$ cat src/rtl/mac_mul_block_pipe.sv
// mac_mul_block_pipe: pipelined multiplier with selectable lane configuration.
// cfg 00 = A2*B2, 01 = {A3,A2}*B2 (both unsigned), 10 = signed {A3..A0}*B2,
// and 11 is an illegal op that still flows through, giving C=0 and err=1.
// Stage 1 registers the four lane products. The middle stages pass them on.
// The shifted sum is formed while loading the output register, so the final
// addition completes in the last stage.
//
// Handshake: an input is accepted on a rising edge when in_valid & in_ready.
// A result is transferred when en & out_valid & out_ready. in_ready depends
// only on en, rst and pipeline state, never on in_valid. While a result waits
// (out_valid=1, out_ready=0) or en=0, C/cfg_out/err and every stage hold. The
// one exception is an empty stage 1, which may still take a new op.
module mac_mul_block_pipe #(
  parameter int MAC_MIN_WIDTH  = 8,
  parameter int MAC_CONF_WIDTH = 2,
  parameter int MAC_INT_WIDTH  = 5 * MAC_MIN_WIDTH,
  parameter int PIPE_STAGES    = 2
) (
  input  logic                      clk,
  input  logic                      rst,
  input  logic                      en,
  input  logic                      in_valid,
  output logic                      in_ready,
  input  logic [MAC_MIN_WIDTH-1:0]  B2,
  input  logic [MAC_MIN_WIDTH-1:0]  A0,
  input  logic [MAC_MIN_WIDTH-1:0]  A1,
  input  logic [MAC_MIN_WIDTH-1:0]  A2,
  input  logic [MAC_MIN_WIDTH-1:0]  A3,
  input  logic [MAC_CONF_WIDTH-1:0] cfg,
  output logic                      out_valid,
  input  logic                      out_ready,
  output logic [MAC_INT_WIDTH-1:0]  C,
  output logic [MAC_CONF_WIDTH-1:0] cfg_out,
  output logic                      err,
  output logic [15:0]               op_count
);

  localparam int W  = MAC_MIN_WIDTH;
  localparam int CW = MAC_CONF_WIDTH;
  localparam int R  = MAC_INT_WIDTH;
  // Each lane product is a signed (W+1) x (W+1) product; 2W+2 bits hold it.
  localparam int PW = 2 * W + 2;

  // Combine the lane products for the given configuration.
  function automatic logic [R-1:0] f_combine(input logic [PW-1:0] p0,
                                             input logic [PW-1:0] p1,
                                             input logic [PW-1:0] p2,
                                             input logic [PW-1:0] p3,
                                             input logic [CW-1:0] c);
    logic [R-1:0] s0;
    logic [R-1:0] s1;
    logic [R-1:0] s2;
    logic [R-1:0] s3;
    logic [R-1:0] res;
    s0 = {{(R-PW){p0[PW-1]}}, p0};
    s1 = {{(R-PW){p1[PW-1]}}, p1};
    s2 = {{(R-PW){p2[PW-1]}}, p2};
    s3 = {{(R-PW){p3[PW-1]}}, p3};
    res = '0;
    if (c == CW'(0)) begin
      res = s2;
    end else if (c == CW'(1)) begin
      res = s2 + (s3 << W);
    end else if (c == CW'(2)) begin
      res = s0 + (s1 << W) + (s2 << (2 * W)) + (s3 << (3 * W));
    end
    return res;
  endfunction

  logic [W-1:0]           w_lane [4];
  logic [PW-1:0]          w_pp   [4];
  logic                   w_quad;
  logic                   w_adv;
  logic                   w_acc;
  logic [R-1:0]           w_fin_c;
  logic [CW-1:0]          w_fin_cfg;
  logic [PIPE_STAGES-1:0] r_vld;

  assign w_lane[0] = A0;
  assign w_lane[1] = A1;
  assign w_lane[2] = A2;
  assign w_lane[3] = A3;
  assign w_quad    = (cfg == CW'(2));

  // Lane products. Quad mode treats B2 and the top lane as signed.
  always_comb begin
    logic [PW-1:0] v_a;
    logic [PW-1:0] v_b;
    v_b = {{(PW-W){w_quad & B2[W-1]}}, B2};
    v_a = '0;
    for (int i = 0; i < 4; i++) begin
      v_a = {{(PW-W){w_quad && (i == 3) && w_lane[i][W-1]}}, w_lane[i]};
      w_pp[i] = v_a * v_b;
    end
  end

  assign w_adv     = en & (~out_valid | out_ready);
  assign in_ready  = rst & en & (~r_vld[0] | w_adv);
  assign w_acc     = in_valid & in_ready;
  assign out_valid = r_vld[PIPE_STAGES-1];

  // Valid chain: shift on advance, otherwise only an empty stage 1 fills.
  always_ff @(posedge clk or negedge rst) begin
    if (!rst) begin
      r_vld <= '0;
    end else if (w_adv) begin
      r_vld[0] <= w_acc;
      for (int k = 1; k < PIPE_STAGES; k++) r_vld[k] <= r_vld[k-1];
    end else if (w_acc) begin
      r_vld[0] <= 1'b1;
    end
  end

  generate
    if (PIPE_STAGES == 1) begin : g_one
      assign w_fin_c   = f_combine(w_pp[0], w_pp[1], w_pp[2], w_pp[3], cfg);
      assign w_fin_cfg = cfg;
    end else begin : g_multi
      logic [PW-1:0] r_pp  [PIPE_STAGES-1][4];
      logic [CW-1:0] r_cfg [PIPE_STAGES-1];

      // Partial-product stages: stage 1 loads on accept, the rest shift.
      always_ff @(posedge clk or negedge rst) begin
        if (!rst) begin
          for (int s = 0; s < PIPE_STAGES - 1; s++) begin
            r_cfg[s] <= '0;
            for (int i = 0; i < 4; i++) r_pp[s][i] <= '0;
          end
        end else begin
          if (w_acc) begin
            r_cfg[0] <= cfg;
            for (int i = 0; i < 4; i++) r_pp[0][i] <= w_pp[i];
          end
          if (w_adv) begin
            for (int s = 1; s < PIPE_STAGES - 1; s++) begin
              r_cfg[s] <= r_cfg[s-1];
              for (int i = 0; i < 4; i++) r_pp[s][i] <= r_pp[s-1][i];
            end
          end
        end
      end

      assign w_fin_c   = f_combine(r_pp[PIPE_STAGES-2][0], r_pp[PIPE_STAGES-2][1],
                                   r_pp[PIPE_STAGES-2][2], r_pp[PIPE_STAGES-2][3],
                                   r_cfg[PIPE_STAGES-2]);
      assign w_fin_cfg = r_cfg[PIPE_STAGES-2];
    end
  endgenerate

  // Output stage: final sum, captured cfg and illegal flag move together.
  always_ff @(posedge clk or negedge rst) begin
    if (!rst) begin
      C       <= '0;
      cfg_out <= '0;
      err     <= 1'b0;
    end else if (w_adv) begin
      C       <= w_fin_c;
      cfg_out <= w_fin_cfg;
      err     <= (w_fin_cfg > CW'(2));
    end
  end

  // Saturating count of results taken downstream.
  always_ff @(posedge clk or negedge rst) begin
    if (!rst) begin
      op_count <= '0;
    end else if (en && out_valid && out_ready && (op_count != 16'hFFFF)) begin
      op_count <= op_count + 16'd1;
    end
  end

endmodule

$ cat config.mk
export PLATFORM = ihp-sg13g2
export DESIGN_NAME = mac_mul_block_pipe
export DESIGN_NICKNAME = d
export VERILOG_FILES = /design/src/rtl/mac_mul_block_pipe.sv
export SDC_FILE = /design/constraint.sdc
export NUM_CORES = 1
export LEC_CHECK = 0
export ABC_AREA = 1
export BUFFER_PORTS_ARGS = -buffer_cell sg13g2_buf_2
export CAP_MARGIN = 10
export CORE_MARGIN = 20
export CORE_UTILIZATION = 35
export CTS_BUF_LIST = sg13g2_buf_4 sg13g2_buf_8
export DETAILED_ROUTE_END_ITERATION = 8
export PLACE_DENSITY_LB_ADDON = 0.25
export SLEW_MARGIN = 20
export SYNTH_ARGS = -nofsm -noshare
export SYNTH_HDL_FRONTEND = slang
export SYNTH_SLANG_ARGS = --single-unit
$ cat constraint.sdc
create_clock -name clk -period 4.6 [get_ports clk]
set_input_delay 0.69 -clock clk [delete_from_list [all_inputs] [get_ports clk]]
set_output_delay 0.69 -clock clk [all_outputs]
set_load 0.05 [all_outputs]
==> run metrics, run 1 <==
outcome finished, violations left; failing checks max-fanout violations; required time of the critical path 4.78 ns; leakage ~3.6 uW; RSZ-0062 raised after global routing false; Via-to-Cell Ratio 5.73; Reg-to-Reg Start g_multi.r_pp[36]$_DFFE_PN0P_; Worst Setup End Kind register; chip height approximately 340 um; Slew HR 84.0%; critical path class input port to register; # Taps 0; Fmax 0.249 GHz; Synth-to-Final Area Change 5.71%; cts repair resizes 0; reg2reg end C[39]$_DFFE_PN0P_; Syn Std Cell Area 0.0323 mm2; power after layout 8660 uW; drt initial violations just under 700; number of port buffers 107; switch share 43.0%; Initial Util 35.7%; Setup crit end g_multi.r_pp[51]$_DFFE_PN0P_; setup violators final 0; fin crit period 4.02 ns; Clock Skew 0.00893 ns; final WL 68.8 mm; share of layout cells above drive strength 1 under 10%; Max-Cap Viols 0; CP max stage cell nor2_2; sequential fraction of the synthesis area 19.9%; gpl congestion approximately 0.49; Syn Area/Cell 11.2 um2; DR pass1 iterations 5; part of the power in registers ~27%; clk buf depth 3; n_diodes 0; Cell Pwr Density 253 mW/mm2; Die Area 0.118 mm2; GRT overflow 0; worst-path fanout max 8; Crit path top cell by count xnor2_1; most frequent cells in the layout nand2_1 (493), inv_1 (348), xor2_1 (286), nor2_1 (269), xnor2_1 (266); Antenna Nets Post-Route 0; Gate power share 59.1%; Final period util a little under 90%; die width 344 um; CTS Hold Bufs 0; fin nets between 3000 and 4000; Rows 79; worst r2r path cells 42; flop2flop setup slack slightly below 1 ns; initial antenna violation count 0; vias in the first global route between 15000 and 20000; TritonCTS Buffers 49; total negative slack 0 ns; Worst Path Arrival 4.20 ns; fin. max-slew vios 0; pins over their fanout limit 1; Hold Path Class register to register; largest cells by area after synthesis dfrbpq_1 (20%), xor2_1 (13%), xnor2_1 (12%); Worst-Margin Slew 0.401 ns; startpoint types input port; Residual DRC 0; maximum vdd drop 8130 uV; setup bufs post-CTS 0; Critical path origin cfg[1]; clock slew at reported path FFs 0.02 ns; P_sw 3730 uW; CTS tree built; Yosys top cell area share 19.9%; largest area contributor in the netlist dfrbpq_1; synth unique cells 33; most common cell after layout, fill and taps aside nand2_1; Synth Register Bits 131; largest net degree at the start of global routing 17; Clk pwr share between 10% and 20%; Mapped Nets 2928; routed len/inst 22.6 um; # IOs 108; overall routing resource usage around 7.6%; Sink Count 131; CTS root buffer buf_8; total core area 0.0906 mm2; Worst-Skew Late Latency approximately 0.31 ns; Int Power 4930 uW; final hold violations 0; global-route wire length before repair 109 mm; DPL Wire Length approximately 60 mm; H-Tree Depth 5; Post-Synthesis Cells approximately 2900; via count about 17000; peak per-stage delay on the critical path 0.17 ns; Synth warnings 1
-- area by class of cell --
| type | instances | area [um2] |
|---|---|---|
| clock inverters | 3 | 16.3 |
| flip-flops and latches | 131 | 6420 |
| repair buffers | 253 | 2030 |
| inverters | 350 | 1920 |
| fillers | 6136 | 56400 |
| clock buffers | 49 | 1160 |
| multi-input cells | 2255 | 22600 |
-- metrics by stage --
step                      hold WS (ns)  instances  util, %  setup slack (ns)  area, um2
after floorplan                  0.266       2881        -             0.984      32300
after global routing             0.310       3041     37.7             0.159      34100
final                            0.288       3041     37.7             0.576      34100
after detailed placement         0.283       2989     36.4             0.236      33000
after CTS                        0.291       3041     37.7             0.564      34100
after global placement           0.281       2989     36.4             0.337      33000
-- worst min-delay path by stage --
stage                                       startpoint                            to  slack (ns)  cells after the start
after floorplan           g_multi.r_pp[55]$_DFFE_PN0P_  g_multi.r_pp[55]$_DFFE_PN0P_        0.27                      2
after global placement         op_count[6]$_DFFE_PN0P_       op_count[6]$_DFFE_PN0P_        0.28                      1
after detailed placement        cfg_out[1]$_DFFE_PN0P_        cfg_out[1]$_DFFE_PN0P_        0.28                      2
after CTS                       cfg_out[1]$_DFFE_PN0P_        cfg_out[1]$_DFFE_PN0P_        0.29                      2
after global routing            cfg_out[1]$_DFFE_PN0P_        cfg_out[1]$_DFFE_PN0P_        0.31                      2
final                                C[14]$_DFFE_PN0P_             C[14]$_DFFE_PN0P_        0.29                      2
-- Yosys cell counts, drive strengths merged --
master and instances:
or2 12, o21ai 145, nor2 272, xor2 286
and2 64, nand3 89, a22oi 59, nand4 16
a221oi 8, nand2b 89, a21o 46, nor3 15
xnor2 266, nand3b 10, nand2 529, and3 3
inv 350, a21oi 242, dfrbpq 131, nor2b 104
buf 145
-- flip-flops by register name (all words and copies together) (netlist names) --
register,flops
g_multi.r_pp,68
op_count,16
g_multi.r_cfg,2
cfg_out,2
r_vld,2
C,40
err,1
-- worst max-delay path, delay by kind of cell --
| kind | cells | cell delay, ns |
|---|---|---|
| xor+xnor | 11 | 1.61 |
| simple gates | 7 | 0.74 |
| compound gates | 6 | 0.65 |
| buf+inv | 5 | 0.51 |
-- metal layers --
metal   vias to the layer above  wire, um  GRT usage, %
Metal1                     9379         -             -
Metal5                        -        28             0
Metal4                        4      1520        0.0466
Metal3                      273     34200          13.8
Metal2                     7777     33100          16.6
-- cell families after synthesis --
family / count (synthesis) / synth area share (%)
AO/OA/AOI/OAI: 500 / 15.1
buffers and inverters: 495 / 10.2
AND/OR/NAND/NOR: 1203 / 30.1
flip-flops: 131 / 19.9
XOR/XNOR: 552 / 24.8
-- power by group through the flow --
stage	clock, uW	sequential (uW)	combinational (uW)
2_1_floorplan	0	2520	4000
3_3_place_gp	0	2390	5040
3_5_place_dp	0	2390	5120
4_1_cts	1180	2380	5130
5_1_grt	1240	2420	5720
6_report	1170	2370	5120
No activity file was read; power rests on OpenSTA's default activity.
==> inputs of run 2 (changes only) <==
--- a/config.mk
+++ b/config.mk
@@ -8,6 +8,9 @@
 export ABC_AREA = 1
 export BUFFER_PORTS_ARGS = -buffer_cell sg13g2_buf_2
 export CAP_MARGIN = 10
+export CELL_PAD_IN_SITES_DETAIL_PLACEMENT = 1
+export CELL_PAD_IN_SITES_GLOBAL_PLACEMENT = 1
+export CORE_ASPECT_RATIO = 0.6
 export CORE_MARGIN = 20
 export CORE_UTILIZATION = 35
 export CTS_BUF_LIST = sg13g2_buf_4 sg13g2_buf_8
==> run 2 against run 1 <==
The flow still finishes with violations (max-fanout violations). Sequential share of layout area about the same. Register-to-register slack worse by 0.22 ns. Cell area increased by 0.19%. Critical endpoint is now g_multi.r_pp[33]$_DFFE_PN0P_. Setup slack better by 0.069 ns.
==> run metrics, run 2 (same netlist as run 1, synthesis figures left out) <==
Biggest register g_multi.r_pp (unchanged); final WL 82.3 mm (was 68.8 mm); clock slew at reported path FFs 0.02 ns (about the same); fin crit period 3.96 ns (was 4.02 ns); Hold Path Class register to register (unchanged); largest net degree at the start of global routing 17 (unchanged); number of port buffers 107 (unchanged); part of the power in registers 27.2% (was 27.4%); # Taps 0 (unchanged); Regs by FF count g_multi.r_pp x68, C x40, op_count x16 (unchanged); DPL Wire Length 70.7 mm (was 58.6 mm); final hold violations 0 (unchanged); Synth-to-Final Area Change 5.90% (was 5.71%); clk buf depth 3 (unchanged); CTS Hold Bufs 0 (unchanged); Initial Util 35.8% (was 35.7%); Cell Pwr Density 258 mW/mm2 (was 253 mW/mm2); Worst-Skew Late Latency 0.32 ns (was 0.31 ns); fin util 37.9% (was 37.7%); die width 432 um (was 344 um); Int Power 4930 uW (about the same); cts repair resizes 0 (unchanged); failing checks max-fanout violations (unchanged); Worst Setup End Kind register (unchanged); initial antenna violation count 0 (unchanged); # IOs 108 (unchanged); fin. max-slew vios 0 (unchanged); fin nets 3095 (was 3087); drt initial violations 642 (was 696); flop2flop setup slack 0.75 ns (was 0.97 ns); gpl congestion 0.488 (was 0.493); most common cell after layout, fill and taps aside nand2_1 (unchanged); Residual DRC 0 (unchanged); Final period util 86.0% (was 87.5%); Via-to-Cell Ratio 5.73 (about the same); chip height 275 um (was 344 um); DR pass1 iterations 4 (was 5); RSZ-0062 raised after global routing false (unchanged); overall routing resource usage 8.89% (was 7.56%); most frequent cells in the layout nand2_1 (493), inv_1 (348), xor2_1 (286), nor2_1 (269), xnor2_1 (266) (unchanged); worst-path fanout max 8 (unchanged); critical path class input port to register (unchanged); total core area 0.0903 mm2 (was 0.0906 mm2); Slew HR 81.6% (was 84.0%); H-Tree Depth 5 (unchanged); Fmax 0.253 GHz (was 0.249 GHz); CTS tree built (unchanged); total negative slack 0 ns (unchanged); Die Area 0.119 mm2 (was 0.118 mm2); Rows 61 (was 79); worst r2r path cells 39 (was 42); Worst Path Arrival 4.14 ns (was 4.20 ns); maximum vdd drop 22300 uV (was 8130 uV); GRT overflow 0 (unchanged); outcome finished, violations left (unchanged); global-route wire length before repair 127 mm (was 109 mm); startpoint types input port (unchanged); setup bufs post-CTS 0 (unchanged); share of layout cells above drive strength 1 7.18% (was 7.10%); routed len/inst 27.0 um (was 22.6 um); Gate power share 59.2% (was 59.1%); required time of the critical path 4.79 ns (was 4.78 ns); Worst-Margin Slew 0.462 ns (was 0.401 ns); pins over their fanout limit 1 (unchanged); Clock Skew 0.0101 ns (was 0.00893 ns); via count 17481 (was 17433); P_sw 3910 uW (was 3730 uW); TritonCTS Buffers 49 (unchanged); hold depth 1 (was 2); n_diodes 0 (unchanged); Max-Cap Viols 0 (unchanged); hold path endpoint op_count[9]$_DFFE_PN0P_ (was C[14]$_DFFE_PN0P_); number of flip-flops in the largest register 68 (unchanged); setup violators final 0 (unchanged); hold_sp op_count[9]$_DFFE_PN0P_ (was C[14]$_DFFE_PN0P_); Clk pwr share 13.6% (was 13.5%); vias in the first global route 18877 (was 17672); Reg-to-Reg Start g_multi.r_pp[38]$_DFFE_PN0P_ (was g_multi.r_pp[36]$_DFFE_PN0P_); reg2reg end C[39]$_DFFE_PN0P_ (unchanged); Antenna Nets Post-Route 0 (unchanged); leakage 3.32 uW (was 3.63 uW); CTS root buffer buf_8 (unchanged); Sink Count 131 (unchanged); switch share 44.2% (was 43.0%)
run 2: changes by cell type in the layout (fill, tap and decap cells not counted), sizes merged:
cell  change
buf       +8
run 2: layer usage:
metal | vias to the layer above | wire length [um] | GRT usage (%)
Metal1 | 9394 | - | -
Metal2 | 7903 | 41200 | 19.7
Metal3 | 184 | 40200 | 16.1
Metal4 | 0 | 876 | 0.0317
Metal5 | - | 0 | 0
run 2: worst max-delay path by stage:
stage | depth (start not counted) | slack [ns] | startpoint | endpoint
final | 27 | 0.64 | cfg[1] | g_multi.r_pp[33]$_DFFE_PN0P_
after global routing | 28 | 0.27 | cfg[1] | g_multi.r_pp[33]$_DFFE_PN0P_
after CTS | 27 | 0.61 | cfg[1] | g_multi.r_pp[33]$_DFFE_PN0P_
after detailed placement | 27 | 0.27 | cfg[1] | g_multi.r_pp[33]$_DFFE_PN0P_
after global placement | 27 | 0.48 | cfg[1] | g_multi.r_pp[51]$_DFFE_PN0P_
after floorplan | 27 | 0.98 | cfg[1] | g_multi.r_pp[16]$_DFFE_PN0P_
run 2: critical path, stage by stage:
cell     delay (ns)
buf_2          0.06
inv_2          0.03
nor2_2         0.11
inv_4          0.08
nor2_2         0.16
buf_2          0.16
buf_2          0.18
nand3_1        0.14
nand2_1        0.10
xnor2_1        0.13
xnor2_1        0.14
xnor2_1        0.14
xor2_1         0.16
xor2_1         0.16
xor2_1         0.17
xnor2_1        0.14
xor2_1         0.17
xnor2_1        0.14
xor2_1         0.16
a21oi_1        0.11
nor2b_1        0.10
o21ai_1        0.11
o21ai_1        0.14
a21o_1         0.16
a21oi_1        0.08
xor2_1         0.12
a21oi_1        0.09
run 2: per-stage QoR:
step	cell area (um2)	instances	hold WS (ns)	setup slack, ns	power, uW
6_report	34200	3049	0.286	0.645	8840
5_1_grt	34200	3049	0.303	0.266	9550
4_1_cts	34200	3049	0.293	0.610	8880
3_5_place_dp	33000	2997	0.282	0.271	7640
3_3_place_gp	33000	2997	0.281	0.482	7500
2_1_floorplan	32300	2881	0.266	0.984	6520
run 2: cell type report:
class                           count  area [um2]
Clock buffer                       49        1160
Multi-Input combinational cell   2255       22600
Clock inverter                      3        16.3
Sequential cell                   131        6420
Timing Repair Buffer              261        2100
Fill cell                        7112       56100
Inverter                          350        1920
run 2: power groups by stage:
stage                     clock network [uW]  logic [uW]  registers [uW]
after floorplan                            0        4000            2520
after global placement                     0        5080            2420
after detailed placement                   0        5230            2420
after CTS                               1210        5250            2410
after global routing                    1270        5830            2450
final                                   1200        5240            2400
